[src/rtl/threshold_loader_lowampa_pkg.sv]
// rtl/threshold_loader_lowampa_pkg.sv - shared widths, loader states and address sizing helper
package threshold_loader_pkg;

    localparam int THRESH_BITS = 18;
    localparam int NSETS       = 2;

    typedef enum logic [1:0] {IDLE, PREP, SHIFT, UPDATE} loader_state_t;

    // A single-beam cascade still needs a one-bit address port.
    function automatic int addr_bits(input int nbeams);
        return (nbeams > 1) ? $clog2(nbeams) : 1;
    endfunction

endpackage

[src/rtl/threshold_loader_lowampa_if.sv]
// rtl/threshold_loader_lowampa_if.sv - host register port of the threshold loader
interface threshold_loader_lowampa_if
    import threshold_loader_pkg::*;
#(
    parameter int NBEAMS = 2
);
    localparam int AW = addr_bits(NBEAMS);

    logic                   wr_en_i;
    logic                   wr_set_i;
    logic [AW-1:0]          wr_addr_i;
    logic [THRESH_BITS-1:0] wr_data_i;
    logic                   rd_set_i;
    logic [AW-1:0]          rd_addr_i;
    logic [THRESH_BITS-1:0] rd_data_o;

    modport master (
        output wr_en_i, wr_set_i, wr_addr_i, wr_data_i, rd_set_i, rd_addr_i,
        input  rd_data_o
    );

    modport slave (
        input  wr_en_i, wr_set_i, wr_addr_i, wr_data_i, rd_set_i, rd_addr_i,
        output rd_data_o
    );

endinterface

[src/rtl/threshold_loader_lowampa_shadow.sv]
// rtl/threshold_loader_lowampa_shadow.sv - dual-set threshold shadow with host and loader read ports
module threshold_shadow_regs
    import threshold_loader_pkg::*;
#(
    parameter int                     NBEAMS      = 2,
    parameter logic [THRESH_BITS-1:0] INIT_THRESH = 18'h3FFFF,
    localparam int                    AW          = addr_bits(NBEAMS)
) (
    input  logic                     clk_i,
    input  logic                     rst_n_i,
    input  logic                     wr_en_i,
    input  logic                     wr_set_i,
    input  logic [AW-1:0]            wr_addr_i,
    input  logic [THRESH_BITS-1:0]   wr_data_i,
    input  logic                     rd_set_i,
    input  logic [AW-1:0]            rd_addr_i,
    output logic [THRESH_BITS-1:0]   rd_data_o,
    input  logic                     ld_en_i,
    input  logic [AW-1:0]            ld_addr_i,
    output logic [2*THRESH_BITS-1:0] ld_data_o
);

    logic [THRESH_BITS-1:0]   mem_q [NSETS][NBEAMS];
    logic [THRESH_BITS-1:0]   rd_q;
    logic [2*THRESH_BITS-1:0] ld_q;
    logic                     wr_ok;
    logic                     rd_ok;
    logic                     rd_hit;

    assign wr_ok  = wr_en_i && (32'(wr_addr_i) < NBEAMS);
    assign rd_ok  = 32'(rd_addr_i) < NBEAMS;
    assign rd_hit = wr_ok && (wr_set_i == rd_set_i) && (wr_addr_i == rd_addr_i);

    always_ff @(posedge clk_i or negedge rst_n_i) begin
        if (!rst_n_i) begin
            for (int s = 0; s < NSETS; s++) begin
                for (int b = 0; b < NBEAMS; b++) begin
                    mem_q[s][b] <= INIT_THRESH;
                end
            end
        end else if (wr_ok) begin
            mem_q[wr_set_i][wr_addr_i] <= wr_data_i;
        end
    end

    // Host readback is write-first; the loader port sees the pre-write contents.
    always_ff @(posedge clk_i or negedge rst_n_i) begin
        if (!rst_n_i) begin
            rd_q <= INIT_THRESH;
        end else if (rd_hit) begin
            rd_q <= wr_data_i;
        end else if (rd_ok) begin
            rd_q <= mem_q[rd_set_i][rd_addr_i];
        end else begin
            rd_q <= '0;
        end
    end

    always_ff @(posedge clk_i or negedge rst_n_i) begin
        if (!rst_n_i) begin
            ld_q <= '0;
        end else if (ld_en_i) begin
            ld_q <= {mem_q[1][ld_addr_i], mem_q[0][ld_addr_i]};
        end
    end

    assign rd_data_o = rd_q;
    assign ld_data_o = ld_q;

endmodule

[src/rtl/threshold_loader_lowampa.sv]
// rtl/threshold_loader_lowampa.sv - streams shadow thresholds into the trigger cascade, then strobes update
module threshold_loader_lowampa
    import threshold_loader_pkg::*;
#(
    parameter int                     NBEAMS      = 2,
    parameter logic [THRESH_BITS-1:0] INIT_THRESH = 18'h3FFFF,
    parameter string                  AUTOLOAD    = "TRUE",
    localparam int                    AW          = addr_bits(NBEAMS)
) (
    input  logic                             clk_i,
    input  logic                             rst_n_i,
    threshold_loader_lowampa_if.slave        host,
    input  logic [1:0]                       commit_i,
    output logic                             busy_o,
    output logic                             done_o,
    output logic [2*THRESH_BITS-1:0]         thresh_o,
    output logic [1:0]                       thresh_wr_o,
    output logic [1:0]                       thresh_update_o
);

    localparam bit            AUTO_EN   = (AUTOLOAD == "TRUE");
    localparam logic [AW-1:0] LAST_BEAM = AW'(NBEAMS - 1);

    loader_state_t            state_q, state_d;
    logic [1:0]               pending_q, pending_d;
    logic [1:0]               active_q, active_d;
    logic [AW-1:0]            cnt_q, cnt_d;
    logic                     boot_q;
    logic                     busy_q, busy_d;
    logic                     done_q, done_d;
    logic [1:0]               wr_q, wr_d;
    logic [1:0]               upd_q, upd_d;
    logic                     ld_en;
    logic [AW-1:0]            ld_addr;
    logic [2*THRESH_BITS-1:0] ld_data;

    always_comb begin
        state_d   = state_q;
        pending_d = pending_q | commit_i | {2{boot_q & AUTO_EN}};
        active_d  = active_q;
        cnt_d     = cnt_q;
        busy_d    = busy_q;
        done_d    = 1'b0;
        wr_d      = 2'b00;
        upd_d     = 2'b00;
        ld_en     = 1'b0;
        ld_addr   = cnt_q;
        unique case (state_q)
            IDLE: begin
                if (pending_q != 2'b00) begin
                    state_d   = PREP;
                    active_d  = pending_q;
                    pending_d = commit_i;
                    cnt_d     = LAST_BEAM;
                    busy_d    = 1'b1;
                end
            end
            PREP: begin
                state_d = SHIFT;
                ld_en   = 1'b1;
                wr_d    = active_q;
            end
            SHIFT: begin
                // The fetch for the next beam overlaps the current shift cycle.
                if (cnt_q == '0) begin
                    state_d = UPDATE;
                    upd_d   = active_q;
                    done_d  = 1'b1;
                end else begin
                    ld_en   = 1'b1;
                    ld_addr = cnt_q - AW'(1);
                    cnt_d   = cnt_q - AW'(1);
                    wr_d    = active_q;
                end
            end
            UPDATE: begin
                state_d = IDLE;
                busy_d  = 1'b0;
            end
            default: state_d = IDLE;
        endcase
    end

    always_ff @(posedge clk_i or negedge rst_n_i) begin
        if (!rst_n_i) begin
            state_q   <= IDLE;
            pending_q <= 2'b00;
            active_q  <= 2'b00;
            cnt_q     <= '0;
            boot_q    <= 1'b1;
            busy_q    <= 1'b0;
            done_q    <= 1'b0;
            wr_q      <= 2'b00;
            upd_q     <= 2'b00;
        end else begin
            state_q   <= state_d;
            pending_q <= pending_d;
            active_q  <= active_d;
            cnt_q     <= cnt_d;
            boot_q    <= 1'b0;
            busy_q    <= busy_d;
            done_q    <= done_d;
            wr_q      <= wr_d;
            upd_q     <= upd_d;
        end
    end

    threshold_shadow_regs #(
        .NBEAMS      (NBEAMS),
        .INIT_THRESH (INIT_THRESH)
    ) u_shadow (
        .clk_i     (clk_i),
        .rst_n_i   (rst_n_i),
        .wr_en_i   (host.wr_en_i),
        .wr_set_i  (host.wr_set_i),
        .wr_addr_i (host.wr_addr_i),
        .wr_data_i (host.wr_data_i),
        .rd_set_i  (host.rd_set_i),
        .rd_addr_i (host.rd_addr_i),
        .rd_data_o (host.rd_data_o),
        .ld_en_i   (ld_en),
        .ld_addr_i (ld_addr),
        .ld_data_o (ld_data)
    );

    assign busy_o          = busy_q;
    assign done_o          = done_q;
    assign thresh_o        = ld_data;
    assign thresh_wr_o     = wr_q;
    assign thresh_update_o = upd_q;

endmodule

[src/flat_wrapper.sv]
// flat-port wrapper written by rule: the top's interface ports become plain ports
module threshold_loader_lowampa_flat import threshold_loader_pkg::*;
#(
    parameter int                     NBEAMS      = 2,
    parameter logic [THRESH_BITS-1:0] INIT_THRESH = 18'h3FFFF,
    parameter string                  AUTOLOAD    = "    ",
    localparam int                    AW          = addr_bits(NBEAMS)
)
  (clk_i, rst_n_i, commit_i, busy_o, done_o, thresh_o, thresh_wr_o, thresh_update_o, host_wr_en_i, host_wr_set_i, host_wr_addr_i, host_wr_data_i, host_rd_set_i, host_rd_addr_i, host_rd_data_o);
  threshold_loader_lowampa_if #(.NBEAMS(NBEAMS)) host_i ();
  input  logic clk_i;
  input  logic rst_n_i;
  input  logic [1:0] commit_i;
  output logic busy_o;
  output logic done_o;
  output logic [2*THRESH_BITS-1:0] thresh_o;
  output logic [1:0] thresh_wr_o;
  output logic [1:0] thresh_update_o;
  input wire logic [$bits(host_i.wr_en_i)-1:0] host_wr_en_i;
  input wire logic [$bits(host_i.wr_set_i)-1:0] host_wr_set_i;
  input wire logic [$bits(host_i.wr_addr_i)-1:0] host_wr_addr_i;
  input wire logic [$bits(host_i.wr_data_i)-1:0] host_wr_data_i;
  input wire logic [$bits(host_i.rd_set_i)-1:0] host_rd_set_i;
  input wire logic [$bits(host_i.rd_addr_i)-1:0] host_rd_addr_i;
  output wire logic [$bits(host_i.rd_data_o)-1:0] host_rd_data_o;
  assign host_i.wr_en_i = host_wr_en_i;
  assign host_i.wr_set_i = host_wr_set_i;
  assign host_i.wr_addr_i = host_wr_addr_i;
  assign host_i.wr_data_i = host_wr_data_i;
  assign host_i.rd_set_i = host_rd_set_i;
  assign host_i.rd_addr_i = host_rd_addr_i;
  assign host_rd_data_o = host_i.rd_data_o;
  threshold_loader_lowampa #(.NBEAMS(NBEAMS), .INIT_THRESH(INIT_THRESH), .AUTOLOAD(AUTOLOAD)) u_core (.clk_i(clk_i), .rst_n_i(rst_n_i), .host(host_i), .commit_i(commit_i), .busy_o(busy_o), .done_o(done_o), .thresh_o(thresh_o), .thresh_wr_o(thresh_wr_o), .thresh_update_o(thresh_update_o));
endmodule
[config.mk]
export PLATFORM = asap7
export DESIGN_NAME = threshold_loader_lowampa_flat
export DESIGN_NICKNAME = d
export VERILOG_FILES = /design/src/rtl/threshold_loader_lowampa_pkg.sv /design/src/rtl/threshold_loader_lowampa_if.sv /design/src/rtl/threshold_loader_lowampa_shadow.sv /design/src/rtl/threshold_loader_lowampa.sv /design/src/flat_wrapper.sv
export SDC_FILE = /design/constraint.sdc
export NUM_CORES = 1
export LEC_CHECK = 0
export CORE_AREA = 1 1 14 14.2
export CORNER = TC
export DETAILED_ROUTE_END_ITERATION = 8
export DIE_AREA = 0 0 15 15.2
export DONT_BUFFER_PORTS = 1
export HOLD_SLACK_MARGIN = 12.0
export PLACE_DENSITY = 0.88
export SYNTH_ARGS = -nofsm -noshare
export SYNTH_HDL_FRONTEND = slang
export SYNTH_HIERARCHICAL = 1
export SYNTH_MINIMUM_KEEP_SIZE = 0
export SYNTH_SLANG_ARGS = --single-unit
export TNS_END_PERCENT = 100
[constraint.sdc]
# times in ps, capacitances in fF
create_clock -name clk_i -period 305 [get_ports clk_i]
set_input_delay 91.5 -clock clk_i [delete_from_list [all_inputs] [get_ports clk_i]]
set_output_delay 91.5 -clock clk_i [all_outputs]
set_load 10 [all_outputs]
-- Word level (Yosys, flattened, before mapping)
Index checks and enable logic that the tools add are counted.
- $add $sub $neg: 1
- order comparisons: 7
- equality and inequality tests: 7
- multiplexer cells: 36
- bitwise logic cells: 6
- reduce and logical (&&, ||, !) cells: 12
- operators by type and width (operator ; count):
    $mux 18 ; 11
    $mux 36 ; 4
    $bwmux 72 ; 1
    $demux 36 s1 ; 1
    $demux 18 s1 ; 1
    $mux 2 ; 7
    $ge 2x2->1 const B ; 5
    $not 1->2 ; 5
    $pmux 2 s4 ; 1
    $reduce_and 2->1 ; 4
    $mux 1 ; 6
    $pmux 1 s2 ; 3
    $reduce_bool 2->1 ; 3
    $eq 2x2->1 const B ; 2
    $logic_and 1x1->1 ; 4
    $lt 2x1->1 const B ; 2
    $pmux 2 s2 ; 1
    $eq 1x1->1 ; 2
    $eq 2x1->1 const B ; 1
    $logic_not 2->1 ; 1
    $ne 2x1->1 const B ; 1
    $ne 2x2->1 const B ; 1
    $or 2x2->2 ; 1
    $sub 1x1->1 const B ; 1
- bits in registers: 139
- output and inout port bits: 60

-- Depth between registers and ports, before layout
Gate-level depths: netlist (run 1).
- word-level depth: 8
- mapped depth: 8
- mapped depth without buffers: 6

-- By module
The synthesis (run 1) kept the hierarchy.
- modules (own cells, without submodules) (module ; instances ; cells an instance ; area an instance (um^2) ; sequential area each (um^2)):
    threshold_shadow_regs ; 1 ; 662 ; 95.280 ; 47.764
    threshold_loader_lowampa ; 1 ; 53 ; 8.194 ; 4.928

-- Worst setup path after synthesis (run 1)
OpenSTA, ideal clock, no wires.
- path kind: reg-to-reg
- start: register u_core.state_q[1]
- end: register u_core.u_shadow.ld_q[19] (netlist: u_core/u_shadow/ld_data_o[19])
- library setup time: 20.4 ps
- data arrival time: 263.5 ps
- slack: 21.1 ps
- cell stages (with the launch flop): 9
- buffers on the path: 2
- cell sequence: DFFASRHQNx1 > INVx3 > AND2x2 > NOR2x1 > BUFx2 > BUFx2 > NAND2x1 > OA211x2 > AO21x1
- word-level cells in the longest chain between the ends: 6
- elaborated cells on any way between the ends: 8
- ends and longest elaborated chain (element ; line ; RTL):
    start, declared ; threshold_loader_lowampa.sv:24 ; loader_state_t state_q, state_d;
    start signal, assigned ; threshold_loader_lowampa.sv:96 ; state_q <= state_d;
    $eq 2x2->1 ; threshold_loader_lowampa.sv:48 ; unique case (state_q)
    $mux 1 ; threshold_loader_lowampa.sv:48 ;
    via u_core.ld_addr ; threshold_loader_lowampa.sv:34 ; logic [AW-1:0] ld_addr;
    $not 1->2 (not written as such) ; threshold_loader_lowampa_shadow.sv:63 ; ld_q <= {mem_q[1][ld_addr_i], mem_q[0][ld_addr_i]};
    $mux 18 (not written as such) (3 in a row) ; threshold_loader_lowampa_shadow.sv:63 ;
    end signal, assigned ; threshold_loader_lowampa_shadow.sv:63 ;
    end, declared ; threshold_loader_lowampa_shadow.sv:25 ; logic [2*THRESH_BITS-1:0] ld_q;
The timed path passes the listed nets, and every way through them passes these cells. The select of a mux whose other input is x is not followed.
A chain may end at the register's enable or synchronous reset.

-- Final worst setup path (run 1)
- start: register u_core.busy_q (netlist: u_core/busy_o)
- end: output busy_o
- RTL lines (element ; line ; RTL):
    start, declared ; threshold_loader_lowampa.sv:29 ; logic busy_q, busy_d;
    start signal, assigned ; threshold_loader_lowampa.sv:101 ; busy_q <= busy_d;
    end, declared ; flat_wrapper.sv:14 ; output logic busy_o;
No word-level cell between the ends.

==> metrics.cfg, run 1 <==
[power]
powerDensity_nw_per_um2 = 20800
ir_worst_vdd_v = 0.00845
p_leak_nw = 71.0

[logic_synthesis]
synth_comb_area_leader = compound AO/OA/AOI/OAI gates
yosysWarnings = 34
yosys.area.top_type = DFFASRHQNx1
ys_types = 28
synth_area_sq_um = 103
ys_ff_latch = 139
yosysMostFrequentCell = DFFASRHQNx1
synthXorXnorAreaFrac = 0.00310
synth_common_cells = 139 x DFFASRHQNx1, 126 x INVx1, 75 x NAND2x1
synthFlopType = DFFASRHQNx1
synth-simple-area-share = 0.168
synthAdderAreaFrac = 0
synthCells = 715
synth_compound_area_frac = 0.226
synth_async_sr_flop_share = 1.00
synthTopCellsByArea = DFFASRHQNx1 51%, OA211x2 8.2%, NAND2x1 6.3%
avgSynthCellArea_sq_um = 0.145
yosysSeqAreaShare = 0.509
yosysTopAreaCellShare = 0.509

[drt]
via_count = 7369
first_pass_iters = 6
totalWireLength_um = 2110
drc_errors = 0
wl_m4_um = 371
postRouteAntennaNets = 0
wl_per_cell_um = 2.19
wl_m2_um = 660
drtIter0Drc = 236
drt-vias-per-instance = 7.66
wl_m3_um = 1000

[clock_tree]
cts.reportedPaths.clkPinSlew_ps = 15
cts.hold.buffers_added = 19
htree_num_levels = 4
clock_latency_ps = 86
numClockSinks = 139
root_buffer = BUFx4
cts_tree = done
clk_path_buf_depth = 2
cts_buffers = 17
postCtsSetupBuffers = 0

[grt]
grt_overflow_total = 0
grt_max_degree = 140
track_usage = 0.114
grt_pass1_wl_um = 3290
grt_pass1_vias = 6208

[sta]
worst_slew_pin_slew_ps = 329
fin_crit_ps = 291
fin_tns_setup_ps = 0
grt_setup_unrepaired = no
fmax_ghz = 3.44
setup-violations-final = 0
skew_ps = 7.32
finalCritPeriodShare = 0.953
slew_headroom = -0.0280
hold_viol = 0
slew_violations = 21

[placement]
place.gp.congestion = 0.566
io_buffers = 0
hpwl_um = 1390

[setup_path]
required_ps = 214
path_delay_family = flip-flops
critPathKind = register to output pin
arrival_ps = 199
path_max_fanout = 2
slowest_stage = DFFASRHQNx1
slowest_delay_ps = 61
path_buf_inv = 1
startpoint_type = register
end_kind = output pin
path_cells = INVx1

[layout]
fin_nets = 880
area_growth_pct = 12.4
num-fill-cells = 833
final_core_util = 0.692
diodes = 0
drive_above_1_share = 0.247

[run]
cap_violations = 0

[floorplanning]
die_w_um = 15
die_h_um = 15.2
start_util = 0.616
core_sq_um = 168
io_pins = 87
rows = 48
dieArea_sq_um = 228

[run_status]
outcome = finished, violations left
violations = max-slew violations

[worst_hold_path]
hold_path.class = input port to asynchronous set/reset pin

==> metrics by stage <==
step | hold WS (ps) | area [sq um] | power, mW | worst slack (ps) | instances
floorplan | 54.7 | 109 | 1.81 | 21.1 | 852
global placement | 56.7 | 110 | 1.88 | 31.0 | 909
detailed placement | 57.4 | 110 | 1.89 | 28.1 | 909
CTS | 12.9 | 116 | 2.41 | 12.7 | 960
global route | 17.4 | 116 | 2.49 | 6.41 | 962
finish | 18.4 | 116 | 2.41 | 14.5 | 962
==> layer usage <==
metal	vias to the layer above	GRT usage	share of wire
M4	72	0.0356	0.18
M2	3956	0.278	0.31
M6	0	0	0
M5	0	0.0308	0.034
M1	2544	-	-
M7	-	0	0
M3	797	0.217	0.48
==> logic make-up after synthesis <==
| logic type | after synthesis |
|---|---|
| flip-flops | 139 |
| AO/OA/AOI/OAI | 208 |
| buffers and inverters | 180 |
| AND/OR/NAND/NOR | 184 |
| other | 2 |
| XOR/XNOR | 2 |
==> sequential cells by signal (all words and copies together), names as in the netlist, 2 cells and up <==
register	cells
u_core/u_shadow/ld_data_o	36
u_core/thresh_update_o	2
u_core/pending_q	2
u_core/state_q	2
u_core/active_q	2
u_core/u_shadow/rd_data_o	18
u_core/u_shadow/mem_q	72
u_core/thresh_wr_o	2
==> layout make-up <==
cell class | instances | area, sq um | area share
timing repair buffer | 35 | 3.09 | 0.0266
clock buffer | 22 | 4.20 | 0.0361
tie | 139 | 6.08 | 0.0523
clock inverter | 10 | 0.758 | 0.00652
tap | 96 | 2.80 | 0.0241
inverter | 127 | 5.58 | 0.0480
multi-input combinational | 394 | 41.1 | 0.353
sequential | 139 | 52.7 | 0.453
==> path summary, 6_finish.rpt <==
check                                               start                                         to  slack (ps)  cells after the start
setup / recovery                u_core/busy_o$_DFFE_PN0P_                                     busy_o          14                      1
hold / removal                                    rst_n_i   u_core/u_shadow/ld_data_o[0]$_DFFE_PN0P_          18                      1
setup reg to reg            u_core/state_q[0]$_DFFE_PN0P_  u_core/u_shadow/ld_data_o[13]$_DFFE_PN0P_          19                      6
hold reg to reg            u_core/active_q[0]$_DFFE_PN0P_             u_core/active_q[0]$_DFFE_PN0P_          56                      1
max in group asynchronous                         rst_n_i      u_core/u_shadow/mem_q[28]$_DFFE_PN1P_         101                      1
min in group clk_i                           host_wr_en_i      u_core/u_shadow/mem_q[36]$_DFFE_PN1P_          22                      2
==> report_power, final <==
| group | internal, mW | leakage (nW) | switching [mW] |
|---|---|---|---|
| clock | 0.294 | 7.01 | 0.215 |
| sequential | 0.708 | 24.7 | 0.0777 |
| combinational | 0.376 | 39.3 | 0.744 |
==> layout by cell type, fill, tap and decap left out, types with 2 or more instances in the layout <==
cell / instances
AND2x2: 3
AND3x1: 4
AND4x1: 18
AO21x1: 73
BUFx10: 19
BUFx2: 21
BUFx3: 11
BUFx6f: 2
BUFx8: 3
DFFASRHQNx1: 139
INVx1: 126
INVx3: 9
INVx4: 2
NAND2x1: 75
NOR2x1: 20
OA211x2: 73
OA21x2: 41
OA31x2: 18
OAI21x1: 2
OR2x2: 3
OR3x1: 19
OR4x1: 36
TIEHIx1: 139
XOR2x2: 2
Note: power is estimated with default switching activity, not from simulation.
==> inputs of run 2 (changes only) <==
- RECOVER_POWER: unset -> 50
==> metrics.cfg, run 2 (synthesized netlist as in run 1, its figures left out) <==
[layout]
area_growth_pct = 12.2
fin_cells = 962  ; unchanged
num-fill-cells = 834  ; +0.12%
diodes = 0  ; unchanged
multiInputGateArea_sq_um = 41.0  ; -0.28%
layout_common_cells = 139 x DFFASRHQNx1, 139 x TIEHIx1, 126 x INVx1
largest_register_ffs = 72  ; unchanged
fin_nets = 880  ; unchanged
seqCellArea_sq_um = 52.7  ; unchanged
largest-register = u_core/u_shadow/mem_q
drive_above_1_share = 0.246  ; -0.00115

[run]
cap_violations = 0  ; unchanged

[sta]
grt_setup_unrepaired = no
fmax_ghz = 3.44  ; about the same
slew_violations = 0  ; -100%
hold_viol = 0  ; unchanged
slew_headroom = 0.0501  ; +0.0780
setup-violations-final = 0  ; unchanged
worst_slew_pin_slew_ps = 304  ; -25.0 ps
layout_setup_ws_ps = 14.6  ; +0.133 ps
fin_tns_setup_ps = 0  ; unchanged
fin_crit_ps = 290  ; -0.134 ps
skew_ps = 6.78  ; -0.540 ps
finalCritPeriodShare = 0.952  ; about the same

[setup_path]
required_ps = 214  ; about the same
regToRegEndpoint = u_core/u_shadow/ld_data_o[12]$_DFFE_PN0P_
arrival_ps = 199  ; about the same
reg2reg_slack_ps = 20  ; about the same
worstRegToRegCells = 6  ; unchanged
path_max_fanout = 2  ; unchanged
path_cells = INVx1
critPathKind = register to output pin
slowest_stage = DFFASRHQNx1
path_delay_family = flip-flops
startpoint_type = register
rr_startpoint = u_core/state_q[0]$_DFFE_PN0P_
slowest_delay_ps = 61  ; about the same
path_buf_inv = 1  ; unchanged
end_kind = output pin

[drt]
drc_errors = 0  ; unchanged
postRouteAntennaNets = 0  ; unchanged
drtIter0Drc = 236  ; unchanged
wl_per_cell_um = 2.19  ; about the same
drt-vias-per-instance = 7.56  ; -1.2%
totalWireLength_um = 2110  ; about the same
via_count = 7277  ; -1.2%
first_pass_iters = 4  ; -2

[grt]
track_usage = 0.114  ; unchanged
grt_pass1_vias = 6208  ; unchanged
grt_max_degree = 140  ; unchanged
grt_pass1_wl_um = 3290  ; unchanged
grt_overflow_total = 0  ; unchanged

[placement]
dp_cells = 909  ; unchanged
hpwl_um = 1390  ; unchanged
pre_cts_ws_ps = 28.1  ; unchanged
place.gp.congestion = 0.566  ; unchanged
io_buffers = 0  ; unchanged

[clock_tree]
root_buffer = BUFx4
cts.hold.buffers_added = 19  ; unchanged
cts_buffers = 17  ; unchanged
numClockSinks = 139  ; unchanged
clk_path_buf_depth = 2  ; unchanged
postCtsSetupBuffers = 0  ; unchanged
cts_tree = done
htree_num_levels = 4  ; unchanged
clock_latency_ps = 86  ; about the same
cts.reportedPaths.clkPinSlew_ps = 15  ; about the same

[floorplanning]
die_h_um = 15.2  ; unchanged
rows = 48  ; unchanged
io_pins = 87  ; unchanged
dieArea_sq_um = 228  ; unchanged
core_sq_um = 168  ; unchanged
die_w_um = 15  ; unchanged
start_util = 0.616  ; unchanged

[power]
swShare = 0.429  ; about the same
switchingPower_mw = 1.03  ; -0.22%
powerDensity_nw_per_um2 = 20700  ; about the same
p_int_mw = 1.38  ; -0.11%
ir_worst_vdd_v = 0.00835  ; -1.1%
clkPwrFrac = 0.211  ; about the same
p_comb_frac = 0.464  ; about the same
p_leak_nw = 70.7  ; -0.36%
p_seq_frac = 0.326  ; about the same
p_total_mw = 2.41  ; -0.16%

[run_status]
outcome = complete, no violations

[worst_hold_path]
hold_path.class = input port to asynchronous set/reset pin

==> run 2: cell count changes in the layout (fill, tap and decap cells not counted) <==
cell	previous run	this run
BUFx3	11	9
AND3x1	4	5
BUFx2	21	23
AND3x4	1	0
==> run 2: power groups by stage <==
stage	clock (mW)	sequential (mW)	combinational [mW]
floorplan	0	0.789	1.03
global placement	0	0.792	1.09
detailed placement	0	0.795	1.10
CTS	0.511	0.785	1.12
global route	0.530	0.792	1.16
finish	0.508	0.785	1.12
==> run 2: area by class of cell <==
| class | count | share of cell area |
|---|---|---|
| Clock inverter | 10 | 0.00653 |
| Tie cell | 139 | 0.0523 |
| Tap cell | 96 | 0.0241 |
| Timing Repair Buffer | 35 | 0.0264 |
| Multi-Input combinational cell | 394 | 0.353 |
| Clock buffer | 22 | 0.0362 |
| Sequential cell | 139 | 0.454 |
| Inverter | 127 | 0.0481 |
==> run 2: worst max-delay path by stage <==
stage	startpoint	end	slack, ps	cells after the start
after floorplan	u_core/state_q[1]$_DFFE_PN0P_	u_core/u_shadow/ld_data_o[19]$_DFFE_PN0P_	21	8
after global placement	u_core/state_q[0]$_DFFE_PN0P_	u_core/u_shadow/ld_data_o[8]$_DFFE_PN0P_	31	6
after detailed placement	u_core/state_q[0]$_DFFE_PN0P_	u_core/u_shadow/ld_data_o[18]$_DFFE_PN0P_	28	6
after CTS	u_core/busy_o$_DFFE_PN0P_	busy_o	13	1
after global routing	u_core/busy_o$_DFFE_PN0P_	busy_o	6	1
final	u_core/busy_o$_DFFE_PN0P_	busy_o	15	1
==> run 2: layer usage <==
metal / routed length [um] / GRT usage
M7: 0 / 0
M6: 0 / 0
M5: 71 / 0.0308
M4: 377 / 0.0356
M3: 1000 / 0.217
M2: 656 / 0.278
==> run 2: per-stage QoR <==
stage | utilization | hold WS [ps] | cell area, sq um
after floorplan | - | 54.7 | 109
after global placement | 0.653 | 56.7 | 110
after detailed placement | 0.653 | 57.4 | 110
after CTS | 0.691 | 12.9 | 116
after global routing | 0.691 | 17.4 | 116
final | 0.691 | 21.7 | 116
